The PDK used here is ASAP7 with modified .lib files: the timing, capacitance and power values were changed, while the .lef, .gds and wire RC files are unchanged. All results below are for the modified .lib, and differ from what the original PDK gives.

File: config.mk
export PLATFORM = asap7
export DESIGN_NAME = psu_cnt_flat
export DESIGN_NICKNAME = d
export VERILOG_FILES = /design/src/rtl/psu_cnt_if.sv /design/src/rtl/psu_cnt.sv /design/src/flat_wrapper.sv
export SDC_FILE = /design/constraint.sdc
export NUM_CORES = 1
export LEC_CHECK = 0
export ABC_AREA = 1
export BUFFER_PORTS_ARGS = -buffer_cell BUFx2_ASAP7_75t_R
export CAP_MARGIN = 10
export CELL_PAD_IN_SITES_DETAIL_PLACEMENT = 0
export CELL_PAD_IN_SITES_GLOBAL_PLACEMENT = 1
export CORE_ASPECT_RATIO = 0.6
export CORE_UTILIZATION = 46
export CORNER = TC
export CTS_CLUSTER_DIAMETER = 8
export DETAILED_ROUTE_END_ITERATION = 10
export HOLD_SLACK_MARGIN = 6.0
export PLACE_DENSITY_LB_ADDON = 0.1
export REMOVE_ABC_BUFFERS = 1
export SETUP_SLACK_MARGIN = 10.0
export SKIP_CTS_REPAIR_TIMING = 1
export SYNTH_ARGS = -nofsm -noshare
export SYNTH_HDL_FRONTEND = slang
export SYNTH_SLANG_ARGS = --single-unit
export TC_NLDM_LIB_FILES = /design/modified/asap7sc7p5t_AO_RVT_TT_nldm_211120.lib /design/modified/asap7sc7p5t_INVBUF_RVT_TT_nldm_220122.lib /design/modified/asap7sc7p5t_OA_RVT_TT_nldm_211120.lib /design/modified/asap7sc7p5t_SIMPLE_RVT_TT_nldm_211120.lib /design/modified/asap7sc7p5t_SEQ_RVT_TT_nldm_220123.lib
File: constraint.sdc
# times in ps, capacitances in fF
create_clock -name clk -period 582 [get_ports clk]
set_input_delay 174.6 -clock clk [delete_from_list [all_inputs] [get_ports clk]]
set_output_delay 174.6 -clock clk [all_outputs]
set_load 2 [all_outputs]
File: src/rtl/psu_cnt_if.sv
// ---------------------------------------------------------------------------
// psu_cnt_if
// Opcode hand-off channel between the upstream instruction stage and the
// PSU counter stage.
//
//   opcode_in     opcode offered by upstream (0 = NOP)
//   id_len_in     id length that goes with opcode_in
//   opcode_valid  opcode_in / id_len_in are valid
//   opcode_ready  PSU can take an opcode this cycle
//
// Modports:
//   master  upstream instruction stage (drives opcode, valid)
//   slave   PSU counter stage (drives ready)
// ---------------------------------------------------------------------------
interface psu_cnt_if #(
    parameter int OPCODE_BW = 4,
    parameter int IDLEN_BW  = 4
);
    logic [OPCODE_BW-1:0] opcode_in;
    logic [IDLEN_BW-1:0]  id_len_in;
    logic                 opcode_valid;
    logic                 opcode_ready;

    modport master (
        output opcode_in,
        output id_len_in,
        output opcode_valid,
        input  opcode_ready
    );

    modport slave (
        input  opcode_in,
        input  id_len_in,
        input  opcode_valid,
        output opcode_ready
    );
endinterface

File: src/rtl/psu_cnt.sv
// ---------------------------------------------------------------------------
// psu_cnt
// Sequential counter / state-register stage of the PSU. Holds the PSU state,
// the running opcode and the qubit, unit-controller, id and round counters
// that the combinational PSU controller reads, and applies the controller's
// next_* decisions every cycle.
//
// Ports:
//   clk, rst_n       clock, asynchronous active-low reset
//   up (slave)       opcode_in / id_len_in / opcode_valid / opcode_ready
//   next_uc          advance unit-controller step (restarts qubit sweep)
//   next_pch         patch wrap (restarts unit-controller sweep)
//   next_id          advance id
//   next_round       advance round (restarts id)
//   next_opcode      retire the running opcode
//   next_state       next PSU state (0 READY, 1 RUNNING)
//   state            registered PSU state
//   opcode_running   current opcode, NOP (0) when idle
//   qb_counter0      base qubit index
//   uc_counter0      base unit-controller index
//   id_counter       current id
//   id_len           latched id length (never 0)
//   round_counter    current round
//   done             one-cycle pulse after an opcode retires
// ---------------------------------------------------------------------------
module psu_cnt #(
    parameter int OPCODE_BW  = 4,
    parameter int QBADDR_BW  = 8,
    parameter int UCADDR_BW  = 6,
    parameter int IDLEN_BW   = 4,
    parameter int ROUND_BW   = 4,
    parameter int NUM_QBCTRL = 4,
    parameter int NUM_UCC    = 2
) (
    input  logic                 clk,
    input  logic                 rst_n,
    psu_cnt_if.slave             up,
    input  logic                 next_uc,
    input  logic                 next_pch,
    input  logic                 next_id,
    input  logic                 next_round,
    input  logic                 next_opcode,
    input  logic                 next_state,
    output logic                 state,
    output logic [OPCODE_BW-1:0] opcode_running,
    output logic [QBADDR_BW-1:0] qb_counter0,
    output logic [UCADDR_BW-1:0] uc_counter0,
    output logic [IDLEN_BW-1:0]  id_counter,
    output logic [IDLEN_BW-1:0]  id_len,
    output logic [ROUND_BW-1:0]  round_counter,
    output logic                 done
);

    localparam logic [OPCODE_BW-1:0] NOP     = '0;
    localparam logic                 READY   = 1'b0;
    localparam logic                 RUNNING = 1'b1;

    localparam logic [QBADDR_BW-1:0] QB_STEP  = QBADDR_BW'(NUM_QBCTRL);
    localparam logic [UCADDR_BW-1:0] UC_STEP  = UCADDR_BW'(NUM_UCC);
    localparam logic [IDLEN_BW-1:0]  ID_ONE   = IDLEN_BW'(1);
    localparam logic [ROUND_BW-1:0]  RND_ONE  = ROUND_BW'(1);

    logic accept;
    logic retire;
    logic running;

    assign running = (state == RUNNING);

    // A retiring opcode frees the slot in the same cycle, so upstream can
    // hand over the next opcode back-to-back.
    assign up.opcode_ready = (opcode_running == NOP) | next_opcode;
    assign accept          = up.opcode_valid & up.opcode_ready;

    // Controller decisions only count while RUNNING.
    assign retire          = next_opcode & running;

    always_ff @(posedge clk or negedge rst_n) begin
        if (!rst_n) begin
            state          <= READY;
            opcode_running <= NOP;
            qb_counter0    <= '0;
            uc_counter0    <= '0;
            id_counter     <= '0;
            id_len         <= ID_ONE;
            round_counter  <= '0;
            done           <= 1'b0;
        end else begin
            state <= next_state;
            done  <= retire;

            if (accept) begin
                // A new opcode wins over every counter update, including a
                // retire landing in the same cycle.
                opcode_running <= up.opcode_in;
                // An id length of 0 would make the id loop degenerate.
                id_len         <= (up.id_len_in == '0) ? ID_ONE : up.id_len_in;
                qb_counter0    <= '0;
                uc_counter0    <= '0;
                id_counter     <= '0;
                round_counter  <= '0;
            end else begin
                if (retire) begin
                    opcode_running <= NOP;
                end

                if (running) begin
                    // Qubit sweep advances every cycle; a uc step restarts it.
                    qb_counter0 <= next_uc ? '0 : qb_counter0 + QB_STEP;

                    if (next_pch) begin
                        uc_counter0 <= '0;
                    end else if (next_uc) begin
                        uc_counter0 <= uc_counter0 + UC_STEP;
                    end

                    if (next_round) begin
                        id_counter <= '0;
                    end else if (next_id) begin
                        id_counter <= id_counter + ID_ONE;
                    end

                    if (next_opcode) begin
                        round_counter <= '0;
                    end else if (next_round) begin
                        round_counter <= round_counter + RND_ONE;
                    end
                end
            end
        end
    end

endmodule

File: src/flat_wrapper.sv
// flat-port wrapper written by rule: the top's interface ports become plain ports
module psu_cnt_flat 
#(
    parameter int OPCODE_BW  = 4,
    parameter int QBADDR_BW  = 8,
    parameter int UCADDR_BW  = 6,
    parameter int IDLEN_BW   = 4,
    parameter int ROUND_BW   = 4,
    parameter int NUM_QBCTRL = 4,
    parameter int NUM_UCC    = 2
)
  (clk, rst_n, next_uc, next_pch, next_id, next_round, next_opcode, next_state, state, opcode_running, qb_counter0, uc_counter0, id_counter, id_len, round_counter, done, up_opcode_in, up_id_len_in, up_opcode_valid, up_opcode_ready);
  psu_cnt_if #(.OPCODE_BW(OPCODE_BW), .IDLEN_BW(IDLEN_BW)) up_i ();
  input  logic clk;
  input  logic rst_n;
  input  logic next_uc;
  input  logic next_pch;
  input  logic next_id;
  input  logic next_round;
  input  logic next_opcode;
  input  logic next_state;
  output logic state;
  output logic [OPCODE_BW-1:0] opcode_running;
  output logic [QBADDR_BW-1:0] qb_counter0;
  output logic [UCADDR_BW-1:0] uc_counter0;
  output logic [IDLEN_BW-1:0] id_counter;
  output logic [IDLEN_BW-1:0] id_len;
  output logic [ROUND_BW-1:0] round_counter;
  output logic done;
  input wire logic [$bits(up_i.opcode_in)-1:0] up_opcode_in;
  input wire logic [$bits(up_i.id_len_in)-1:0] up_id_len_in;
  input wire logic [$bits(up_i.opcode_valid)-1:0] up_opcode_valid;
  output wire logic [$bits(up_i.opcode_ready)-1:0] up_opcode_ready;
  assign up_i.opcode_in = up_opcode_in;
  assign up_i.id_len_in = up_id_len_in;
  assign up_i.opcode_valid = up_opcode_valid;
  assign up_opcode_ready = up_i.opcode_ready;
  psu_cnt #(.OPCODE_BW(OPCODE_BW), .QBADDR_BW(QBADDR_BW), .UCADDR_BW(UCADDR_BW), .IDLEN_BW(IDLEN_BW), .ROUND_BW(ROUND_BW), .NUM_QBCTRL(NUM_QBCTRL), .NUM_UCC(NUM_UCC)) u_core (.clk(clk), .rst_n(rst_n), .up(up_i), .next_uc(next_uc), .next_pch(next_pch), .next_id(next_id), .next_round(next_round), .next_opcode(next_opcode), .next_state(next_state), .state(state), .opcode_running(opcode_running), .qb_counter0(qb_counter0), .uc_counter0(uc_counter0), .id_counter(id_counter), .id_len(id_len), .round_counter(round_counter), .done(done));
endmodule
File: asap7_excerpts/config.mk
# Excerpt of asap7/config.mk
# A value set with ?= is a default, which the design's own settings replace.
export DONT_USE_CELLS          = *x1p*_ASAP7* *xp*_ASAP7*
export DONT_USE_CELLS          += SDF* ICG*
export PLACE_DENSITY ?= 0.60
export MIN_ROUTING_LAYER       ?= M2
export MIN_CLK_ROUTING_LAYER   ?= M4
export MAX_ROUTING_LAYER       ?= M7
File: asap7_excerpts/tech.lef
# Excerpt of asap7/lef/asap7_tech_1x_201209.lef
LAYER M1
  TYPE ROUTING ;
  DIRECTION VERTICAL ;
  PITCH 0.036 ;
  WIDTH 0.018 ;
END M1
LAYER M2
  TYPE ROUTING ;
  DIRECTION HORIZONTAL ;
  WIDTH 0.018 ;
  PITCH 0.045 0.036 ;
END M2
LAYER M3
  TYPE ROUTING ;
  DIRECTION VERTICAL ;
  PITCH 0.036 ;
  WIDTH 0.018 ;
END M3
LAYER M4
  TYPE ROUTING ;
  DIRECTION HORIZONTAL ;
  PITCH 0.048 ;
  WIDTH 0.024 ;
END M4
LAYER M5
  TYPE ROUTING ;
  DIRECTION VERTICAL ;
  PITCH 0.048 ;
  WIDTH 0.024 ;
END M5
LAYER M6
  TYPE ROUTING ;
  DIRECTION HORIZONTAL ;
  PITCH 0.064 ;
  WIDTH 0.032 ;
END M6
LAYER M7
  TYPE ROUTING ;
  DIRECTION VERTICAL ;
  PITCH 0.064 ;
  WIDTH 0.032 ;
  TYPE ROUTING ;
  DIRECTION VERTICAL ;
END M7
# Excerpt of asap7/lef/asap7sc7p5t_28_R_1x_220121a.lef
SITE asap7sc7p5t
  CLASS CORE ;
  SIZE 0.054 BY 0.270 ;
END asap7sc7p5t
File: asap7_excerpts/setRC.tcl
# Excerpt of asap7/setRC.tcl
# kohm/um and fF/um, for estimates until the routed wires are extracted.
set_layer_rc -layer M2 -resistance 4.62311E-02 -capacitance 1.84542E-01
set_layer_rc -layer M3 -resistance 3.63251E-02 -capacitance 1.53955E-01
set_layer_rc -layer M4 -resistance 2.03083E-02 -capacitance 1.89434E-01
set_layer_rc -layer M5 -resistance 1.93005E-02 -capacitance 1.71593E-01
set_layer_rc -layer M6 -resistance 1.18619E-02 -capacitance 1.76146E-01
set_layer_rc -layer M7 -resistance 1.25311E-02 -capacitance 1.47030E-01
set_wire_rc -signal -resistance 3.23151E-02 -capacitance 1.73323E-01
set_wire_rc -clock -resistance 5.13971E-02 -capacitance 1.44549E-01
File: asap7_excerpts/modified/cells.lib
/* modified .lib (not the original values) */
/* Excerpt of the modified library that the flow read. Cells: for some kinds of gate, the type with
   the most instances after synthesis. Some cells of the worst setup path after synthesis are
   included. Some of that path's arcs have their delay table, with only the index points near the
   path's slews and loads. Of an arc's conditions, only those that set its delay on the path are
   kept. Further tables are examples, with their first few index points only. All files have the
   units and conditions of the first. Other cells, attributes and tables are omitted. */
/* /design/modified/asap7sc7p5t_AO_RVT_TT_nldm_211120.lib (modified) */
library (asap7sc7p5t_AO_RVT_TT_nldm_211120) {
  delay_model : table_lookup;
  capacitive_load_unit (1,ff);
  leakage_power_unit : "1pW";
  time_unit : "1ps";
  voltage_unit : "1V";
  input_threshold_pct_fall : 50;
  input_threshold_pct_rise : 50;
  nom_voltage : 0.7;
  output_threshold_pct_fall : 50;
  output_threshold_pct_rise : 50;
  slew_lower_threshold_pct_fall : 10;
  slew_lower_threshold_pct_rise : 10;
  slew_upper_threshold_pct_fall : 90;
  slew_upper_threshold_pct_rise : 90;
  lu_table_template (delay_template_7x7_x1) {
    variable_1 : input_net_transition;
    variable_2 : total_output_net_capacitance;
  }
  cell (AO21x1_ASAP7_75t_R) {
    area : 0.08748;
    leakage_power () {
      value : 84.9331;
    }
    pin (Y) {
      direction : output;
      function : "(A1 * A2) + (B)";
      max_capacitance : 46.08;
      timing () {
        related_pin : "A1";
        timing_sense : positive_unate;
        timing_type : combinational;
        cell_rise (delay_template_7x7_x1) {
          index_1 ("5, 10, 20");
          index_2 ("0.72, 1.44, 2.88");
          values ( \
            "19.6893, 23.5539, 30.5761", \
            "20.9976, 24.8603, 31.8761", \
            "23.4008, 27.2676, 34.2976" \
          );
        }
      }
    }
    pin (A1) {
      direction : input;
      capacitance : 0.617188;
    }
    pin (A2) {
      direction : input;
      capacitance : 0.632722;
    }
    pin (B) {
      direction : input;
      capacitance : 0.633518;
    }
  }
}
/* /design/modified/asap7sc7p5t_INVBUF_RVT_TT_nldm_220122.lib (modified) */
library (asap7sc7p5t_INVBUF_RVT_TT_nldm_211120) {
  lu_table_template (delay_template_7x7_x1) {
    variable_1 : input_net_transition;
    variable_2 : total_output_net_capacitance;
  }
  cell (BUFx2_ASAP7_75t_R) {
    area : 0.0729;
    leakage_power () {
      value : 122.783;
    }
    pin (Y) {
      direction : output;
      function : "A";
      max_capacitance : 92.16;
      timing () {
        related_pin : "A";
        timing_sense : positive_unate;
        timing_type : combinational;
        cell_rise (delay_template_7x7_x1) {
          index_1 ("5, 10");
          index_2 ("1.44, 2.88");
          values ( \
            "16.6249, 19.8799", \
            "18.3701, 21.5566" \
          );
        }
      }
    }
    pin (A) {
      direction : input;
      capacitance : 0.566336;
    }
  }
  cell (INVx1_ASAP7_75t_R) {
    area : 0.04374;
    leakage_power () {
      value : 38.3691;
    }
    pin (Y) {
      direction : output;
      function : "!A";
      max_capacitance : 46.08;
    }
    pin (A) {
      direction : input;
      capacitance : 0.867899;
    }
  }
  cell (INVx2_ASAP7_75t_R) {
    area : 0.05832;
    pin (Y) {
      direction : output;
      function : "!A";
      max_capacitance : 92.16;
      timing () {
        related_pin : "A";
        timing_sense : negative_unate;
        timing_type : combinational;
        cell_rise (delay_template_7x7_x1) {
          index_1 ("5, 10");
          index_2 ("1.44, 2.88, 5.76");
          values ( \
            "6.94801, 10.0738, 16.269", \
            "8.8589, 11.9705, 18.1267" \
          );
        }
      }
    }
    pin (A) {
      direction : input;
      capacitance : 1.66993;
    }
  }
}
/* /design/modified/asap7sc7p5t_OA_RVT_TT_nldm_211120.lib (modified) */
library (asap7sc7p5t_OA_RVT_TT_nldm_211120) {
  lu_table_template (delay_template_7x7_x1) {
    variable_1 : input_net_transition;
    variable_2 : total_output_net_capacitance;
  }
  cell (OAI21x1_ASAP7_75t_R) {
    area : 0.11664;
    leakage_power () {
      value : 89.6544;
    }
    pin (Y) {
      direction : output;
      function : "(!A1 * !A2) + (!B)";
      max_capacitance : 46.08;
      timing () {
        related_pin : "B";
        timing_sense : negative_unate;
        timing_type : combinational;
        when : "(!A1 * A2)";
        cell_fall (delay_template_7x7_x1) {
          index_1 ("10, 20, 40");
          index_2 ("5.76, 11.52");
          values ( \
            "24.1798, 40.3539", \
            "27.2899, 43.6439", \
            "34.0407, 50.2701" \
          );
        }
      }
    }
    pin (A1) {
      direction : input;
      capacitance : 1.25701;
    }
    pin (A2) {
      direction : input;
      capacitance : 1.07632;
    }
    pin (B) {
      direction : input;
      capacitance : 1.41328;
    }
  }
}
/* /design/modified/asap7sc7p5t_SIMPLE_RVT_TT_nldm_211120.lib (modified) */
library (asap7sc7p5t_SIMPLE_RVT_TT_nldm_211120) {
  lu_table_template (delay_template_7x7_x1) {
    variable_1 : input_net_transition;
    variable_2 : total_output_net_capacitance;
  }
  power_lut_template (power_template_7x7_x1) {
    variable_1 : input_transition_time;
    variable_2 : total_output_net_capacitance;
  }
  cell (AND3x1_ASAP7_75t_R) {
    area : 0.08748;
    leakage_power () {
      value : 71.5396;
    }
    pin (Y) {
      direction : output;
      function : "(A * B * C)";
      max_capacitance : 46.08;
      timing () {
        related_pin : "A";
        timing_sense : positive_unate;
        timing_type : combinational;
        cell_rise (delay_template_7x7_x1) {
          index_1 ("5, 10, 20");
          index_2 ("0.72, 1.44, 2.88");
          values ( \
            "15.9893, 18.7505, 23.4726", \
            "16.9353, 19.731, 24.3988", \
            "19.0275, 21.7428, 26.4567" \
          );
        }
      }
    }
    pin (A) {
      direction : input;
      capacitance : 0.684116;
    }
    pin (B) {
      direction : input;
      capacitance : 0.641497;
    }
    pin (C) {
      direction : input;
      capacitance : 0.640656;
    }
  }
  cell (NAND2x1_ASAP7_75t_R) {
    area : 0.08748;
    leakage_power () {
      value : 73.9008;
    }
    pin (Y) {
      direction : output;
      function : "(!A) + (!B)";
      max_capacitance : 46.08;
      timing () {
        related_pin : "A";
        timing_sense : negative_unate;
        timing_type : combinational;
        cell_rise (delay_template_7x7_x1) {
          index_1 ("5, 10, 20");
          index_2 ("0.72, 1.44");
          values ( \
            "7.36774, 9.47232", \
            "8.58567, 10.7593", \
            "11.183, 13.3157" \
          );
        }
      }
      internal_power () {
        related_pin : "B";
        rise_power (power_template_7x7_x1) {
          index_1 ("5, 10");
          index_2 ("0.72, 1.44, 2.88");
          values ( \
            "0.197773, 0.20564, 0.212012", \
            "0.189992, 0.196156, 0.203286" \
          );
        }
      }
    }
    pin (A) {
      direction : input;
      capacitance : 1.30704;
    }
    pin (B) {
      direction : input;
      capacitance : 1.30724;
    }
  }
  cell (NOR2x1_ASAP7_75t_R) {
    area : 0.08748;
    leakage_power () {
      value : 76.3184;
    }
    pin (Y) {
      direction : output;
      function : "(!A * !B)";
      max_capacitance : 46.08;
      timing () {
        related_pin : "A";
        timing_sense : negative_unate;
        timing_type : combinational;
        cell_rise (delay_template_7x7_x1) {
          index_1 ("5, 10");
          index_2 ("0.72, 1.44");
          values ( \
            "7.50189, 9.76969", \
            "8.71725, 11.003" \
          );
        }
      }
    }
    pin (A) {
      direction : input;
      capacitance : 1.24169;
    }
    pin (B) {
      direction : input;
      capacitance : 1.2613;
    }
  }
  cell (OR3x1_ASAP7_75t_R) {
    area : 0.08748;
    leakage_power () {
      value : 88.9079;
    }
    pin (Y) {
      direction : output;
      function : "(A) + (B) + (C)";
      max_capacitance : 46.08;
      timing () {
        related_pin : "A";
        timing_sense : positive_unate;
        timing_type : combinational;
        cell_rise (delay_template_7x7_x1) {
          index_1 ("5, 10, 20");
          index_2 ("0.72, 1.44");
          values ( \
            "11.309, 13.9102", \
            "12.7333, 15.3297", \
            "15.1771, 17.7797" \
          );
        }
      }
    }
    pin (A) {
      direction : input;
      capacitance : 0.579679;
    }
    pin (B) {
      direction : input;
      capacitance : 0.542001;
    }
    pin (C) {
      direction : input;
      capacitance : 0.542281;
    }
  }
  cell (TIEHIx1_ASAP7_75t_R) {
    area : 0.04374;
    leakage_power () {
      value : 0.5261;
    }
    pin (H) {
      direction : output;
      function : "1";
    }
  }
  cell (XOR2x2_ASAP7_75t_R) {
    area : 0.16038;
    leakage_power () {
      value : 215.365;
    }
    pin (Y) {
      direction : output;
      function : "(A * !B) + (!A * B)";
      max_capacitance : 92.16;
      timing () {
        related_pin : "A";
        timing_sense : positive_unate;
        timing_type : combinational;
        when : "!B";
        cell_rise (delay_template_7x7_x1) {
          index_1 ("5, 10");
          index_2 ("1.44, 2.88");
          values ( \
            "18.5898, 21.7426", \
            "19.5633, 22.7139" \
          );
        }
      }
      internal_power () {
        related_pin : "B";
        when : "!A";
        rise_power (power_template_7x7_x1) {
          index_1 ("5, 10");
          index_2 ("1.44, 2.88");
          values ( \
            "0.180234, 0.18587", \
            "0.177683, 0.183631" \
          );
        }
      }
    }
    pin (A) {
      direction : input;
      capacitance : 1.13263;
    }
    pin (B) {
      direction : input;
      capacitance : 1.1956;
    }
  }
}
/* /design/modified/asap7sc7p5t_SEQ_RVT_TT_nldm_220123.lib (modified) */
library (asap7sc7p5t_SEQ_RVT_TT_nldm_220123) {
  lu_table_template (delay_template_7x7) {
    variable_1 : input_net_transition;
    variable_2 : total_output_net_capacitance;
  }
  power_lut_template (passive_power_template_7x1) {
    variable_1 : input_transition_time;
  }
  cell (DFFASRHQNx1_ASAP7_75t_R) {
    area : 0.37908;
    leakage_power () {
      value : 141.392;
    }
    pin (QN) {
      direction : output;
      function : "IQN";
      max_capacitance : 46.08;
      timing () {
        related_pin : "CLK";
        timing_sense : non_unate;
        timing_type : rising_edge;
        cell_rise (delay_template_7x7) {
          index_1 ("5, 10, 20");
          index_2 ("0.72, 1.44, 2.88");
          values ( \
            "70.2618, 77.3675, 89.0522", \
            "72.6247, 79.728, 91.4206", \
            "77.2216, 84.3486, 96.0286" \
          );
        }
      }
    }
    pin (CLK) {
      direction : input;
      capacitance : 0.499931;
      internal_power () {
        when : "(!D * !RESETN * !SETN * !QN)";
        rise_power (passive_power_template_7x1) {
          index_1 ("5, 10, 20");
          values ( \
            "0.250993, 0.248262, 0.243674" \
          );
        }
      }
    }
    pin (D) {
      direction : input;
      capacitance : 0.606613;
    }
    pin (RESETN) {
      direction : input;
      capacitance : 0.798973;
    }
    pin (SETN) {
      direction : input;
      capacitance : 1.16581;
    }
    ff (IQN,IQNN) {
      clear : "!SETN";
      clocked_on : "CLK";
      next_state : "!D";
      preset : "!RESETN";
    }
  }
}
# results with the modified .lib
* After elaboration in Yosys (flattened, before gate mapping)
Cells that the tools add are included.
** Cells by class
- $add $sub $neg :: 4
- Multiplexer cells :: 18
- Bitwise operators :: 3
- Reductions and logical operators :: 10
** Operators with widths (count)
- 4-bit two-way mux :: 11
- 6-bit two-way mux :: 4
- 8-bit two-way mux :: 3
- 3-bit nonzero test :: 3
- 4-bit by 1-bit adder with 4-bit output, second input constant :: 2
- 8-bit by 3-bit adder with 8-bit output, second input constant :: 1
- 4-bit zero test :: 2
- 6-bit by 2-bit adder with 6-bit output, second input constant :: 1
- 2-bit AND reduction :: 3
- 2-bit nonzero test :: 2
- 1-bit AND :: 2
- 1-bit bitwise OR :: 1
** Word-level totals
- Bits in registers :: 32
- Input bits :: 17
- Word-level logic and storage cells :: 43

* Longest topological paths before layout
- Depth after elaboration :: 5
- Gate-level depth with buffers :: 8
- Mapped depth without buffers :: 7

* Worst setup path before layout
Ideal clock, no wire load.
- Path type :: input to output
- Start :: in next_opcode
- End :: out up_opcode_ready
- Arrival time :: 212.6 ps
- Required time :: 407.4 ps
- Setup slack :: 194.8 ps
- Stages :: 2
- Path buffers :: 0
- Cell sequence :: INVx2 -> OAI21x1
** On the way
- Longest elaborated chain between the ends :: 1
** Ends and longest elaborated chain
- start: declaration :: RTL line flat_wrapper.sv:20 : input logic next_opcode;
- 1-bit bitwise OR :: RTL line psu_cnt.sv:71 : assign up.opcode_ready = (opcode_running == NOP) | next_opcode;
- end: declaration :: RTL line flat_wrapper.sv:33 : output wire logic [$bits(up_i.opcode_ready)-1:0] up_opcode_ready;
Every way passes these cells.

* Final worst setup path
Ends and elaborated chain as after synthesis.

* The excerpt's cells in the synthesized netlist
** Instances and area
- NAND2x1 :: count 70, area of all instances 6.124 sq um
- INVx1 :: count 33, area of all instances 1.443 sq um
- DFFASRHQNx1 :: count 29, area of all instances 10.993 sq um
- AND3x1 :: count 14, area of all instances 1.225 sq um
- XOR2x2 :: count 13, area of all instances 2.085 sq um
- NOR2x1 :: count 11, area of all instances 0.962 sq um
- OAI21x1 :: count 9, area of all instances 1.050 sq um
- OR3x1 :: count 5, area of all instances 0.437 sq um
- BUFx2 :: count 5, area of all instances 0.364 sq um
- AO21x1 :: count 4, area of all instances 0.350 sq um
- INVx2 :: count 3, area of all instances 0.175 sq um
- TIEHIx1 :: count 1, area of all instances 0.044 sq um
- other types (9) :: count 21, area of all instances 3.178 sq um
- all cells :: count 218, area of all instances 28.431 sq um

* Slew, load and delay along the worst setup path after synthesis
Ideal clock, no wire load.
** Launch
- Path type :: input to output
- Arrival at the input port :: 174.6 ps
** Arc by arc
- INVx2 :: pins A->Y, edges fall->rise, input transition 0.0 ps, fanout 2, load 2.82 fF, arc delay 8.1 ps
- OAI21x1 :: pins B->Y, edges rise->fall, input transition 14.2 ps, fanout 6, load 7.36 fF, arc delay 30.0 ps
** End of the path
- Arrival time :: 212.6 ps
- Required time :: 407.4 ps
- Setup slack :: 194.8 ps

# results with the modified .lib
==> metrics.md <==
| Metric | Value |
|---|---|
| Status | finished clean |
| Pwr Density | roughly 4900 nW/um2 |
| Die height | a little over 8 um |
| Slowest stage delay, CP | approximately 33 ps |
| Most frequent cells in the layout | 70 x NAND2x1, 54 x BUFx2, 33 x INVx1 |
| Slew headroom | between 50% and 60% |
| Fin Hold WS | approximately 87 ps |
| Worst slew pin tran | 142 ps |
| Worst Skew | around 4.3 ps |
| Htree depth | 2 |
| Power Total | between 150 and 200 uW |
| Die Footprint | around 98 um2 |
| Final ANT Viol Nets | 0 |
| P&R area growth vs syn | 19.3% |
| Worst-path clk slew | 28 ps |
| Hpwl dp | ~370 um |
| Drt first-iter violations | 45 |
| HP Class | flop to flop |
| TritonCTS clock tree | done |
| Routability cong. | just over 0.5 |
| CP most frequent cell | BUFx2 |
| CTS Root Cell | BUFx2 |
| Flops & latches, synth | 29 |
| Data arrival, critical path | between 200 and 300 ps |
| Slowest CP cell | BUFx2 |
| Gr ovfl total | 0 |
| Critical path, cell by cell | BUFx2 -> INVx2 -> OAI21x1 -> BUFx2 |
| NumNets Final | 310 |
| Largest area contributor in the netlist | DFFASRHQNx1 |
| Largest net degree at the start of global routing | 30 |
| Total CTS buffers | 5 |
| GRT Overall Usage | between 6 and 7% |
| Routed wl M4 | ~49 um |
| Drt first pass iters | 2 |
| Required time of the critical path | slightly above 400 ps |
| Final Cycle Share | 76.5% |
| Clk Latency, worst-skew pair | a little under 50 ps |
| Startpoint Class | primary input |
| Setup repair after global routing missed its margin | false |
| DR vias/cell | ~5.6 |
| Fmax | 2250 MHz |
| Clock Sink Count | 29 |
| DR WL M3 | roughly 190 um |
| Synth top area share | 38.7% |
| CP max FO | 6 |
| Share of post-route cells with drive strength above 1 | roughly 27% |
| Antenna cells | 0 |
| Initial Util | a little under half |
| Hold Vio Cnt, Final | 0 |
| Library cells used by synthesis | 21 |
| Crit path time final | 445 ps |
| Maxcap violations | 0 |
| Storage cell area | approximately 11 um2 |
| Total number of vias | between 1500 and 2000 |
| First-pass GRT wire length | ~800 um |
| Synth Area per Inst | ~0.13 um2 |
| WL per Instance | roughly 1.4 um |
| VDD IR max | around 0.0020 V |
| Ranking of synthesized cells by area | DFFASRHQNx1 39%, NAND2x1 22%, XOR2x2 7.3% |
| Seq/Total Area, Yosys | 38.7% |
| Vias in the first global route | ~1800 |
| Num rows | 22 |
| Area of the multi-input gates | roughly 15 um2 |
| Syn Inst Count | 218 |
| Final wirelength | 472 um |
| Setup TNS | 0 ps |
| Commonest non-fill, non-tap cell in the layout | NAND2x1 |
| DR DRC count | 0 |
| # setup viols final | 0 |
| Core ar. | between 50 and 60 um2 |
| PortBufs | 46 |
| Leakage power | roughly 0.018 uW |
| Clk buf depth | 2 |
| Die W | 12.1 um |
| # fillers | just under 400 |
| Synth Cell Area | roughly 28 um2 |
| Yosys warns | 1 |
| Crit path capture type | output port |
| WS Path Type | primary input to output port |
| Final Max Slew Viols | 0 |
| WL M2 | 212 um |
| I/O Pins | 50 |
## cells in the mapped netlist (all sizes together)
library cell and number:
AO21 4, TIEHI 1, OR3 5, OR2 1, XNOR2 1, AND2 4, TIELO 1, BUF 8
DFFASRHQN 29, INV 36, OAI21 9, NOR2 11, NAND2 72, AND3 14, NAND3 9, XOR2 13
## per-layer routing
metal  share of wire (%)  track usage (%)  vias up
M5                   4.0             2.52        0
M3                    40             9.99       89
M7                     0                0        -
M4                    10             3.66       29
M2                    45             15.4     1006
M1                     -                -      765
M6                     0                0        0
## flip-flops by register name, summed over array words and instances, names as in the netlist
register / flops
u_core.opcode_running: 4
u_core.round_counter: 4
u_core.state: 1
u_core.done: 1
u_core.id_len: 4
u_core.qb_counter0: 6
u_core.uc_counter0: 5
u_core.id_counter: 4
## power by group
part / switching [uW] / total (uW) / internal, uW
clock: 20.7 / 38.0 / 17.3
combinational: 41.1 / 70.8 / 29.7
sequential: 9.78 / 57.9 / 48.1
## layout make-up
class / count / area share, %
tap: 44 / 3.78
multi-input combinational: 143 / 43.3
sequential: 29 / 32.4
clock buffer: 8 / 1.72
inverter: 36 / 4.77
timing repair buffer: 46 / 9.88
tie: 32 / 4.13
## kinds of logic after synthesis
| logic type | Yosys count | share of synthesized area (%) |
|---|---|---|
| XOR/XNOR | 14 | 7.90 |
| flip-flops | 29 | 38.7 |
| AND/OR/NAND/NOR | 116 | 38.9 |
| AO/OA/AOI/OAI | 13 | 4.92 |
| buffers and inverters | 44 | 9.33 |
| other | 2 | 0.308 |
## through the flow
stage | worst slack, ps | utilization (%) | instance area (um2) | std cells
2_1_floorplan | 195 | - | 28.7 | 240
3_3_place_gp | 137 | 55.6 | 33.3 | 330
4_1_cts | 137 | 56.6 | 33.9 | 338
5_1_grt | 133 | 56.6 | 33.9 | 338
3_5_place_dp | 137 | 55.6 | 33.3 | 330
6_report | 137 | 56.6 | 33.9 | 338
## critical path, delay by kind of cell
kind                   cells  cell delay (ps)
AO/OA/AOI/OAI              1               28
buffers and inverters      3               66
## path summary, 6_finish.rpt
check / start / end / slack [ps] / cells after the start
min in group asynchronous: rst_n / u_core.uc_counter0[4]$_DFFE_PN0P_ / 125 / 1
max: next_opcode / up_opcode_ready / 137 / 4
max in group asynchronous: rst_n / u_core.id_len[0]$_DFFE_PN1P_ / 364 / 1
max reg2reg: u_core.opcode_running[3]$_DFFE_PN0P_ / u_core.uc_counter0[5]$_DFFE_PN0P_ / 256 / 7
min reg2reg: u_core.id_len[0]$_DFFE_PN1P_ / u_core.id_len[0]$_DFFE_PN1P_ / 87 / 3
min: u_core.id_len[0]$_DFFE_PN1P_ / u_core.id_len[0]$_DFFE_PN1P_ / 87 / 3
(Power assumes the default switching activity.)
